<file path="src/rtl/gpio_input_conditioner.sv">
// -----------------------------------------------------------------------------
// gpio_input_conditioner
//
// Purpose: conditions GPIO_WIDTH asynchronous input pins. Each pin is brought
// into the clock domain by a two-flop synchroniser. An optional per-channel
// debounce counter accepts a new level only after DEBOUNCE_CYCLES consecutive
// cycles at that level. Qualified edges of the clean level set sticky pending
// flags, and irq is their OR.
//
// Build option: define GPIO_DEBOUNCE_EN to include the debounce counters.
// Without it, gpio_clean follows the synchroniser output directly and
// DEBOUNCE_CYCLES has no effect on behaviour.
//
// Parameters:
//   GPIO_WIDTH       number of independent channels (>= 1)
//   DEBOUNCE_CYCLES  stable cycles required to accept a new level (>= 1)
//
// Ports:
//   clock          in   single clock; all state changes on its rising edge
//   reset          in   synchronous, active-high reset
//   gpio_raw       in   [GPIO_WIDTH] asynchronous pin levels
//   rise_en        in   [GPIO_WIDTH] rising-edge event enable
//   fall_en        in   [GPIO_WIDTH] falling-edge event enable
//   pending_clear  in   [GPIO_WIDTH] one-cycle clear strobe for pending
//   gpio_clean     out  [GPIO_WIDTH] synchronised, debounced level
//   pending        out  [GPIO_WIDTH] sticky edge-event flags
//   irq            out  OR of pending
// -----------------------------------------------------------------------------
module gpio_input_conditioner #(
  parameter int GPIO_WIDTH      = 8,
  parameter int DEBOUNCE_CYCLES = 16
) (
  input  logic                  clock,
  input  logic                  reset,
  input  logic [GPIO_WIDTH-1:0] gpio_raw,
  input  logic [GPIO_WIDTH-1:0] rise_en,
  input  logic [GPIO_WIDTH-1:0] fall_en,
  input  logic [GPIO_WIDTH-1:0] pending_clear,
  output logic [GPIO_WIDTH-1:0] gpio_clean,
  output logic [GPIO_WIDTH-1:0] pending,
  output logic                  irq
);

  if (GPIO_WIDTH < 1 || DEBOUNCE_CYCLES < 1) begin : g_bad_param
    $error("gpio_input_conditioner: GPIO_WIDTH and DEBOUNCE_CYCLES must be >= 1");
  end

  logic [GPIO_WIDTH-1:0] sync1_q, sync2_q;
  logic [GPIO_WIDTH-1:0] clean_q, clean_d;
  logic [GPIO_WIDTH-1:0] clean_prev_q;
  logic [GPIO_WIDTH-1:0] pending_q, pending_d;
  logic [GPIO_WIDTH-1:0] rise_ev, fall_ev;

  // Synchroniser and edge-history registers.
  always_ff @(posedge clock) begin
    if (reset) begin
      sync1_q      <= '0;
      sync2_q      <= '0;
      clean_q      <= '0;
      clean_prev_q <= '0;
      pending_q    <= '0;
    end else begin
      sync1_q      <= gpio_raw;
      sync2_q      <= sync1_q;
      clean_q      <= clean_d;
      clean_prev_q <= clean_q;
      pending_q    <= pending_d;
    end
  end

`ifdef GPIO_DEBOUNCE_EN
  // Counter is sized for DEBOUNCE_CYCLES, but it never passes
  // DEBOUNCE_CYCLES-1, so it cannot wrap.
  localparam int CW = $clog2(DEBOUNCE_CYCLES + 1);
  localparam logic [CW-1:0] CNT_MAX = CW'(DEBOUNCE_CYCLES - 1);

  logic [CW-1:0] cnt_q [GPIO_WIDTH];
  logic [CW-1:0] cnt_d [GPIO_WIDTH];

  always_comb begin
    clean_d = clean_q;
    for (int i = 0; i < GPIO_WIDTH; i++) begin
      cnt_d[i] = '0;
      // Any cycle at which sync2 matches the current clean level ends a
      // candidate change, so a short glitch leaves the count at zero.
      if (sync2_q[i] != clean_q[i]) begin
        if (cnt_q[i] == CNT_MAX) begin
          clean_d[i] = sync2_q[i];
        end else begin
          cnt_d[i] = cnt_q[i] + CW'(1);
        end
      end
    end
  end

  always_ff @(posedge clock) begin
    for (int i = 0; i < GPIO_WIDTH; i++) begin
      if (reset) begin
        cnt_q[i] <= '0;
      end else begin
        cnt_q[i] <= cnt_d[i];
      end
    end
  end
`else
  always_comb begin
    clean_d = sync2_q;
  end
`endif

  // A change of the clean level is visible one edge later as a difference
  // between clean_q and clean_prev_q. A new event takes priority over a clear
  // strobe that arrives in the same cycle, so the event is never lost.
  always_comb begin
    rise_ev   = clean_q & ~clean_prev_q & rise_en;
    fall_ev   = ~clean_q & clean_prev_q & fall_en;
    pending_d = (pending_q & ~pending_clear) | rise_ev | fall_ev;
  end

  assign gpio_clean = clean_q;
  assign pending    = pending_q;
  assign irq        = |pending_q;

endmodule

</file>
<file path="config.mk">
export PLATFORM = asap7
export DESIGN_NAME = gpio_input_conditioner
export DESIGN_NICKNAME = d
export VERILOG_FILES = /design/src/rtl/gpio_input_conditioner.sv
export SDC_FILE = /design/constraint.sdc
export NUM_CORES = 1
export LEC_CHECK = 0
export ABC_AREA = 1
export BUFFER_PORTS_ARGS = -buffer_cell BUFx2_ASAP7_75t_R
export CORE_MARGIN = 2
export CORE_UTILIZATION = 35
export CORNER = BC
export CTS_BUF_LIST = BUFx2_ASAP7_75t_R BUFx4_ASAP7_75t_R BUFx8_ASAP7_75t_R
export CTS_CLUSTER_SIZE = 20
export DETAILED_ROUTE_END_ITERATION = 10
export PLACE_DENSITY = 0.69
export SLEW_MARGIN = 0
export SYNTH_ARGS = -nofsm -noshare
export SYNTH_HDL_FRONTEND = slang
export SYNTH_SLANG_ARGS = --single-unit
</file>
<file path="constraint.sdc">
# times in ps, capacitances in fF
create_clock -name clock -period 140 [get_ports clock]
set_clock_uncertainty 20 [all_clocks]
set_input_delay 0 -clock clock [delete_from_list [all_inputs] [get_ports clock]]
set_output_delay 0 -clock clock [all_outputs]
set_load 2 [all_outputs]
</file>
==> results of run 1 <==
-- per-layer routing --
metal	up-vias	wire (um)
M4	25	29
M3	64	268
M6	0	0
M7	-	0
M2	966	191
M1	839	-
M5	0	23
-- stage by stage --
| step | TNS, ps | setup slack [ps] | instances |
|---|---|---|---|
| after global placement | 0 | 27.0 | 256 |
| after CTS | -20.4 | -11.1 | 373 |
| after detailed placement | 0 | 24.8 | 256 |
| after floorplan | 0 | 21.1 | 150 |
| after global routing | -27.6 | -16.3 | 409 |
| final | -11.2 | -11.2 | 409 |
-- power by group through the flow --
stage	Sequential (mW)	Combinational, mW	Clock (mW)
floorplan	0.467	0.0496	0
global placement	0.467	0.0787	0
detailed placement	0.467	0.0791	0
CTS	0.450	0.138	0.252
global route	0.451	0.170	0.265
finish	0.450	0.162	0.248
-- worst max-delay path: stages, from the launching register on --
cell and delay (ps):
DFFHQNx1 44, AND4x1 26, NAND2x1 8, BUFx3 15
-- path summary, 6_finish.rpt --
| check | slack [ps] | end | from | depth (start not counted) |
|---|---|---|---|---|
| setup / recovery | -11 | irq | pending[7]$_SDFF_PP0_ | 3 |
| hold / removal | 2 | pending[5]$_SDFF_PP0_ | fall_en[5] | 7 |
| setup reg to reg | 3 | pending[7]$_SDFF_PP0_ | pending[7]$_SDFF_PP0_ | 6 |
| hold reg to reg | 11 | clean_d[6]$_SDFF_PP0_ | sync1_q[6]$_SDFF_PP0_ | 1 |
-- area by class of cell --
class,count,area [um2]
fill,300,22.9
timing repair buffer,199,15.1
sequential,40,11.7
multi-input combinational,75,8.59
tap,58,1.69
inverter,30,1.41
clock buffer,7,0.714
-- state kept, by name (all words and copies together), names as in the netlist --
name	count
clean_d	8
clean_prev_q	8
gpio_clean	8
pending	8
sync1_q	8
-- placed cells by master (no fill, tap or decap) --
| cell | n |
|---|---|
| BUFx8 | 2 |
| DFFHQNx1 | 40 |
| AND2x2 | 6 |
| AND4x1 | 2 |
| NAND2x1 | 1 |
| INVx1 | 23 |
| INVx2 | 7 |
| BUFx2 | 177 |
| NAND3x1 | 3 |
| NOR2x1 | 37 |
| NAND3x2 | 5 |
| OAI21x1 | 8 |
| BUFx3 | 23 |
| BUFx6f | 4 |
| AOI21x1 | 8 |
| NOR2x2 | 5 |
-- logic make-up (layout without fill, tap and decap cells) --
kind of cell,after synthesis,in the layout,share of synthesized area [%]
simple gates,59,59,30.0
buf+inv,35,236,9.51
compound gates,16,16,8.34
flops,40,40,52.1
-- what timing repair did --
| item | CTS | global route |
|---|---|---|
| gates resized for setup | 4 | 15 |
| setup buffers | 8 | 6 |
| setup endpoints to repair | 1 | 13 |
| pin swaps | 2 | 1 |
| hold buffers | 102 | 31 |
| hold endpoints to repair | 40 | 8 |
==> flow_metrics.env, run 1 <==
export IMPL_status="finished, violations left"
export IMPL_violations="negative setup slack"
export IMPL_cts_tree="built"
export IMPL_cp_end_kind="output pin"
export IMPL_setup_viol=1
export IMPL_critical_path_class="reg -> out"
export IMPL_area_delta_synth_final_pct=75.2
export IMPL_ys_seq_elements=40
export IMPL_grt_util_m3_pct=8.74
export IMPL_gp_congestion=0.524
export IMPL_synth_distinct_cells=14
export IMPL_crit_fanout=2
export IMPL_max_cap_violations=0
export IMPL_wire_per_inst_um=1.25
export IMPL_n_antenna_cell=0
export IMPL_clkLatencyLatePin_ps=38
export IMPL_syn_inst=150
export IMPL_grt_util_m4_pct=1.73
export IMPL_hold_viol_final=0
export IMPL_core_um2=62.2
export IMPL_start_kind="flop"
export IMPL_via_per_inst=4.63
export IMPL_syn_nets=184
export IMPL_power_density_nw_per_um2=21900
export IMPL_ys_seq_area_share_pct=52.1
export IMPL_die_w_um=12.0
export IMPL_nNetsFinal=385
export IMPL_drc=0
export IMPL_chipHeight_um=12.0
export IMPL_ir_drop_mv=6.00
export IMPL_fmax_ghz=6.61
export IMPL_p_total_uw=859
export IMPL_grt_util_m2_pct=8.44
export IMPL_synth_most_common_cell="DFFHQNx1"
export IMPL_required_ps=120
export IMPL_yosys_top_cells_count="40 x DFFHQNx1, 37 x NOR2x1, 30 x INVx1, 8 x AOI21x1, 8 x OAI21x1"
export IMPL_postLayoutCoreUtil_pct=63.1
export IMPL_synth_top_area_cell="DFFHQNx1"
export IMPL_io_buffers=50
export IMPL_final_cell_area_um2=39.2
export IMPL_synth_area_leaders="DFFHQNx1 52%, NOR2x1 14%, NAND3x2 6.5%"
export IMPL_post_dp_hpwl_um=294
export IMPL_synthFlopType="DFFHQNx1"
export IMPL_p_int_uw=654
export IMPL_rsz0062_at_grt="true"
export IMPL_drt_iter0_drc=40
export IMPL_p_sw_share_pct=23.9
export IMPL_cts_sinks=40
export IMPL_post_route_period_util_pct=108
export IMPL_min_period_ps=151
export IMPL_wl_um=512
export IMPL_seq_power_share_pct=52.3
export IMPL_async_flop_share_pct=0
export IMPL_htree_levels=2
export IMPL_setup_ws_ps=-11.2
export IMPL_tightest_slew_ps=41.3
export IMPL_antenna_left=0
export IMPL_placed_area_um2=27.3
export IMPL_fin_hold_ws_ps=1.56
export IMPL_drv_slew=0
export IMPL_num_vias=1894
export IMPL_critPathArrivalTime_ps=131
export IMPL_start_util_pct=36.0
export IMPL_slew_headroom_pct=87.1
export IMPL_root_buffer="BUFx2"
export IMPL_grt_usage_pct=4.25
export IMPL_grt_pass1_wl_um=801
export IMPL_cts_clk_slew_worst_paths_ps=26
export IMPL_rows=29
export IMPL_grt_max_degree=18
export IMPL_first_pass_iters=4
export IMPL_p_leak_nw=25.2
export IMPL_pwr_share_comb_pct=18.9
export IMPL_syn_area_um2=22.4
export IMPL_synth_avg_cell_area_um2=0.149
export IMPL_grt_ovfl_total=0
export IMPL_clk_path_buf_depth=2
export IMPL_grt_busiest_layer="M3"
export IMPL_yosys_warnings=1
export IMPL_power_switching_uw=206
export IMPL_hold_path_class="in -> reg"
export IMPL_synth_top_area_share_pct=52.1
export IMPL_io_pins=51
export IMPL_grt_pass1_vias=1813
export IMPL_cts_buffers=5
export IMPL_clkPwrFrac_pct=28.8
export IMPL_die_area_um2=144
export IMPL_drive_above_1_share_pct=65.2
Note: power is estimated with default switching activity, not from simulation.
==> run 2: changes to the inputs <==
- CORE_ASPECT_RATIO: not set -> 0.6
==> flow_metrics.env, run 2 (synthesized netlist as in run 1, its figures left out) <==
export IMPL_num_vias=1825
export IMPL_wl_m4_um=39
export IMPL_p_leak_nw=24.4
export IMPL_die_area_um2=146
export IMPL_antenna_left=0
export IMPL_grt_max_degree=16
export IMPL_start_kind="flop"
export IMPL_cts_clk_slew_worst_paths_ps=25
export IMPL_critPathArrivalTime_ps=130
export IMPL_violations="negative setup slack"
export IMPL_m2Wirelength_um=185
export IMPL_postLayoutCoreUtil_pct=63.2
export IMPL_n_antenna_cell=0
export IMPL_core_um2=60.9
export IMPL_io_buffers=50
export IMPL_rows=22
export IMPL_critical_path_class="reg -> out"
export IMPL_grt_pass1_vias=1752
export IMPL_required_ps=120
export IMPL_wire_per_inst_um=1.25
export IMPL_status="finished, violations left"
export IMPL_post_route_period_util_pct=107
export IMPL_crit_fanout=2
export IMPL_tightest_slew_ps=67.7
export IMPL_first_pass_iters=3
export IMPL_power_density_nw_per_um2=21900
export IMPL_fill_cells=306
export IMPL_io_pins=51
export IMPL_clk_path_buf_depth=2
export IMPL_p_total_uw=842
export IMPL_max_stage_delay_ps=45
export IMPL_path_buf_inv=1
export IMPL_cp_cell_sequence="AND4x1 > NAND2x1 > BUFx3"
export IMPL_setup_viol=1
export IMPL_chipHeight_um=10.2
export IMPL_drive_above_1_share_pct=64.8
export IMPL_clkLatencyLatePin_ps=38
export IMPL_rsz0062_at_grt="true"
export IMPL_max_cap_violations=0
export IMPL_highest_layer="M5"
export IMPL_grt_ovfl_total=0
export IMPL_drv_slew=0
export IMPL_hold_viol_final=0
export IMPL_cp_top_family="flip-flops"
export IMPL_wl_um=490
export IMPL_ir_drop_mv=9.29
export IMPL_drc=0
export IMPL_cts_tree="built"
export IMPL_hold_path_class="in -> reg"
export IMPL_drt_iter0_drc=31
export IMPL_final_cell_mix="182 x BUFx2, 40 x DFFHQNx1, 37 x NOR2x1"
export IMPL_min_period_ps=150
export IMPL_grt_pass1_wl_um=760
export IMPL_cts_buffers=5
export IMPL_die_w_um=14.3
export IMPL_setup_ws_ps=-10.1
export IMPL_grt_usage_pct=4.07
export IMPL_start_util_pct=36.7
export IMPL_fmax_ghz=6.66
export IMPL_htree_levels=2
export IMPL_via_per_inst=4.64
export IMPL_layout_commonest_cell="BUFx2"
export IMPL_post_dp_hpwl_um=305
export IMPL_cp_end_kind="output pin"
export IMPL_slew_headroom_pct=78.8
export IMPL_wl_m3_um=221
export IMPL_cts_sinks=40
export IMPL_root_buffer="BUFx2"
export IMPL_cpMaxStageDelayCell="DFFHQNx1"
export IMPL_nNetsFinal=382
export IMPL_area_delta_synth_final_pct=72.1
export IMPL_gp_congestion=0.505
==> run 2: worst min-delay path: cells and delay by family <==
family                 cells  cell delay [ps]
AO/OA/AOI/OAI              2               14
buffers and inverters      5               59
==> run 2: routing by layer <==
metal / vias to the layer above / GRT usage (%)
M3: 73 / 7.78
M2: 886 / 8.38
M7: - / 0
M1: 833 / -
M4: 33 / 1.78
M6: 0 / 0
M5: 0 / 1.97
==> run 2: final timing paths <==
kind / slack [ps] / to / from / cells past startpoint
setup reg to reg: 9 / pending[7]$_SDFF_PP0_ / pending[7]$_SDFF_PP0_ / 5
setup / recovery: -10 / irq / pending[7]$_SDFF_PP0_ / 3
hold / removal: 2 / pending[7]$_SDFF_PP0_ / fall_en[7] / 7
hold reg to reg: 11 / gpio_clean[0]$_SDFF_PP0_ / clean_d[0]$_SDFF_PP0_ / 1
==> run 2: power breakdown <==
part | total [mW] | switching, mW | leakage, nW | internal [mW]
sequential | 0.450 | 0.00876 | 6.52 | 0.441
combinational | 0.161 | 0.0606 | 17.4 | 0.100
clock | 0.232 | 0.133 | 0.457 | 0.0985
==> run 2: what timing repair did <==
action | in CTS | in global routing
gates resized for setup | 6 | 11
setup endpoints to repair | 1 | 10
endpoints found under the hold margin | 40 | 8
pin swaps | 1 | 0
hold buffers | 102 | 32
setup buffers | 8 | 1
==> run 2: cell type report <==
cell class | instances | area, um2 | area share [%]
flip-flops and latches | 40 | 11.7 | 30.3
repair buffers | 196 | 14.9 | 38.7
multi-input cells | 75 | 8.59 | 22.3
clock buffers | 8 | 0.685 | 1.78
well taps | 44 | 1.28 | 3.33
inverters | 30 | 1.40 | 3.63
==> run 2: per-stage QoR <==
step | area, um2 | worst slack, ps | cells | setup TNS [ps] | hold WS [ps]
final | 38.5 | -10.1 | 393 | -10.1 | 2.03
after global routing | 38.5 | -15.2 | 393 | -26.8 | 2.01
after CTS | 35.8 | -10.8 | 360 | -10.8 | -34.0
after detailed placement | 26.9 | 24.2 | 242 | 0 | -7.61
after global placement | 26.9 | 26.6 | 242 | 0 | -7.88
after floorplan | 22.4 | 21.1 | 150 | 0 | -20.2
==> run 3: changes to the inputs <==
- SETUP_SLACK_MARGIN: not set -> 20.0
==> flow_metrics.env, run 3 (synthesized netlist as in run 1, its figures left out) <==
export IMPL_drc=0
export IMPL_chipHeight_um=10.2
export IMPL_p_leak_nw=27.8
export IMPL_p_sw_share_pct=24.3
export IMPL_rows=22
export IMPL_drv_slew=0
export IMPL_start_util_pct=36.7
export IMPL_seq_power_share_pct=52.0
export IMPL_nNetsFinal=399
export IMPL_first_pass_iters=4
export IMPL_start_kind="flop"
export IMPL_core_um2=60.9
export IMPL_cpMaxStageDelayCell="DFFHQNx1"
export IMPL_cp_end_kind="output pin"
export IMPL_hold_path_class="in -> reg"
export IMPL_wl_um=524
export IMPL_htree_levels=2
export IMPL_reg2regPathDepth=5
export IMPL_drive_above_1_share_pct=68.9
export IMPL_fin_hold_ws_ps=1.23
export IMPL_cts_sinks=40
export IMPL_ir_drop_mv=10.5
export IMPL_die_area_um2=146
export IMPL_grt_ovfl_total=0
export IMPL_num_vias=1908
export IMPL_fmax_ghz=6.57
export IMPL_wire_per_inst_um=1.28
export IMPL_setup_viol=1
export IMPL_cts_buffers=5
export IMPL_grt_pass1_vias=1815
export IMPL_io_buffers=50
export IMPL_grt_usage_pct=4.24
export IMPL_area_delta_synth_final_pct=83.3
export IMPL_drt_iter0_drc=45
export IMPL_final_cell_mix="174 x BUFx2, 40 x DFFHQNx1, 33 x BUFx3"
export IMPL_root_buffer="BUFx2"
export IMPL_violations="negative setup slack"
export IMPL_cp_cell_sequence="AND4x1 > NAND2x1 > BUFx3"
export IMPL_cts_tree="built"
export IMPL_power_density_nw_per_um2=21000
export IMPL_clkLatencyLatePin_ps=38
export IMPL_numPlacedInstances=242
export IMPL_tightest_slew_ps=64.8
export IMPL_critical_path_class="reg -> out"
export IMPL_slew_headroom_pct=79.7
export IMPL_dp_slack_ps=24.2
export IMPL_setup_ws_ps=-12.1
export IMPL_critPathArrivalTime_ps=132
export IMPL_via_per_inst=4.65
export IMPL_hold_path_cell_count=7
export IMPL_postLayoutCoreUtil_pct=67.3
export IMPL_clkPwrFrac_pct=26.9
export IMPL_stdcell_count=410
export IMPL_fill_cells=278
export IMPL_cts_clk_slew_worst_paths_ps=25
export IMPL_path_buf_inv=1
export IMPL_p_int_uw=653
export IMPL_gp_congestion=0.505
export IMPL_status="finished, violations left"
export IMPL_max_cap_violations=0
export IMPL_regArea_um2=11.7
export IMPL_grt_max_degree=16
export IMPL_n_antenna_cell=0
export IMPL_grt_pass1_wl_um=788
export IMPL_min_period_ps=152
export IMPL_multi_input_area_um2=9.00
export IMPL_layout_commonest_cell="BUFx2"
export IMPL_crit_fanout=2
export IMPL_required_ps=120
export IMPL_io_pins=51
export IMPL_antenna_left=0
export IMPL_cp_top_family="flip-flops"
export IMPL_power_switching_uw=210
export IMPL_post_dp_hpwl_um=305
export IMPL_cp_depth=3
export IMPL_pwr_share_comb_pct=21.2
export IMPL_post_route_period_util_pct=109
export IMPL_clk_path_buf_depth=2
export IMPL_die_w_um=14.3
export IMPL_rsz0062_at_grt="true"
export IMPL_hold_viol_final=0
export IMPL_max_stage_delay_ps=45
run 3: changes by cell type in the layout (fill, tap and decap cells not counted):
cell	previous run	this run
INVx2	6	8
BUFx2	182	174
INVx1	24	22
NOR2x1	37	30
BUFx3	16	33
NOR2x2	5	12
BUFx6f	5	13
run 3: worst reg2reg max path: stages (launching register included):
cell      delay, ps
DFFHQNx1         44
BUFx3            19
BUFx6f           13
NOR2x2            7
AOI21x1           7
OAI21x1           9
run 3: layout make-up:
class,count,area share [%]
repair buffers,213,41.3
flip-flops and latches,40,28.4
multi-input cells,75,21.9
inverters,30,3.48
well taps,44,3.13
clock buffers,8,1.67
run 3: layer usage:
layer | wire length (um) | vias up | track usage (%)
M3 | 242 | 77 | 8.23
M7 | 0 | - | 0
M6 | 0 | 0 | 0
M2 | 204 | 929 | 8.50
M5 | 39 | 0 | 1.94
M4 | 38 | 35 | 2.02
M1 | - | 867 | -
run 3: final timing paths:
path	start	end	slack [ps]
worst max-delay path	pending[7]$_SDFF_PP0_	irq	-12
worst min-delay path	fall_en[7]	pending[7]$_SDFF_PP0_	1
worst max register to register	pending[7]$_SDFF_PP0_	pending[7]$_SDFF_PP0_	11
worst min register to register	clean_d[0]$_SDFF_PP0_	gpio_clean[0]$_SDFF_PP0_	11
run 3: repair_timing:
action                                  CTS  global route
endpoints found under the setup margin   17            25
pin swaps                                10             4
hold buffers                            102            32
resized for setup                        39             3
setup buffers                            26             0
endpoints found under the hold margin    40             8
run 3: power by group through the flow:
stage                     logic [mW]  clock network, mW  registers, mW
after floorplan               0.0496                  0          0.467
after global placement        0.0798                  0          0.467
after detailed placement      0.0801                  0          0.467
after CTS                      0.161              0.237          0.448
after global routing           0.191              0.246          0.449
final                          0.183              0.232          0.448
run 3: through the flow:
step / power (mW) / TNS, ps / cell area, um2
after detailed placement: 0.547 / 0 / 26.9
after floorplan: 0.516 / 0 / 22.4
after global placement: 0.547 / 0 / 26.9
after global routing: 0.886 / -30.4 / 41.0
after CTS: 0.846 / -10.8 / 38.5
final: 0.863 / -12.1 / 41.0
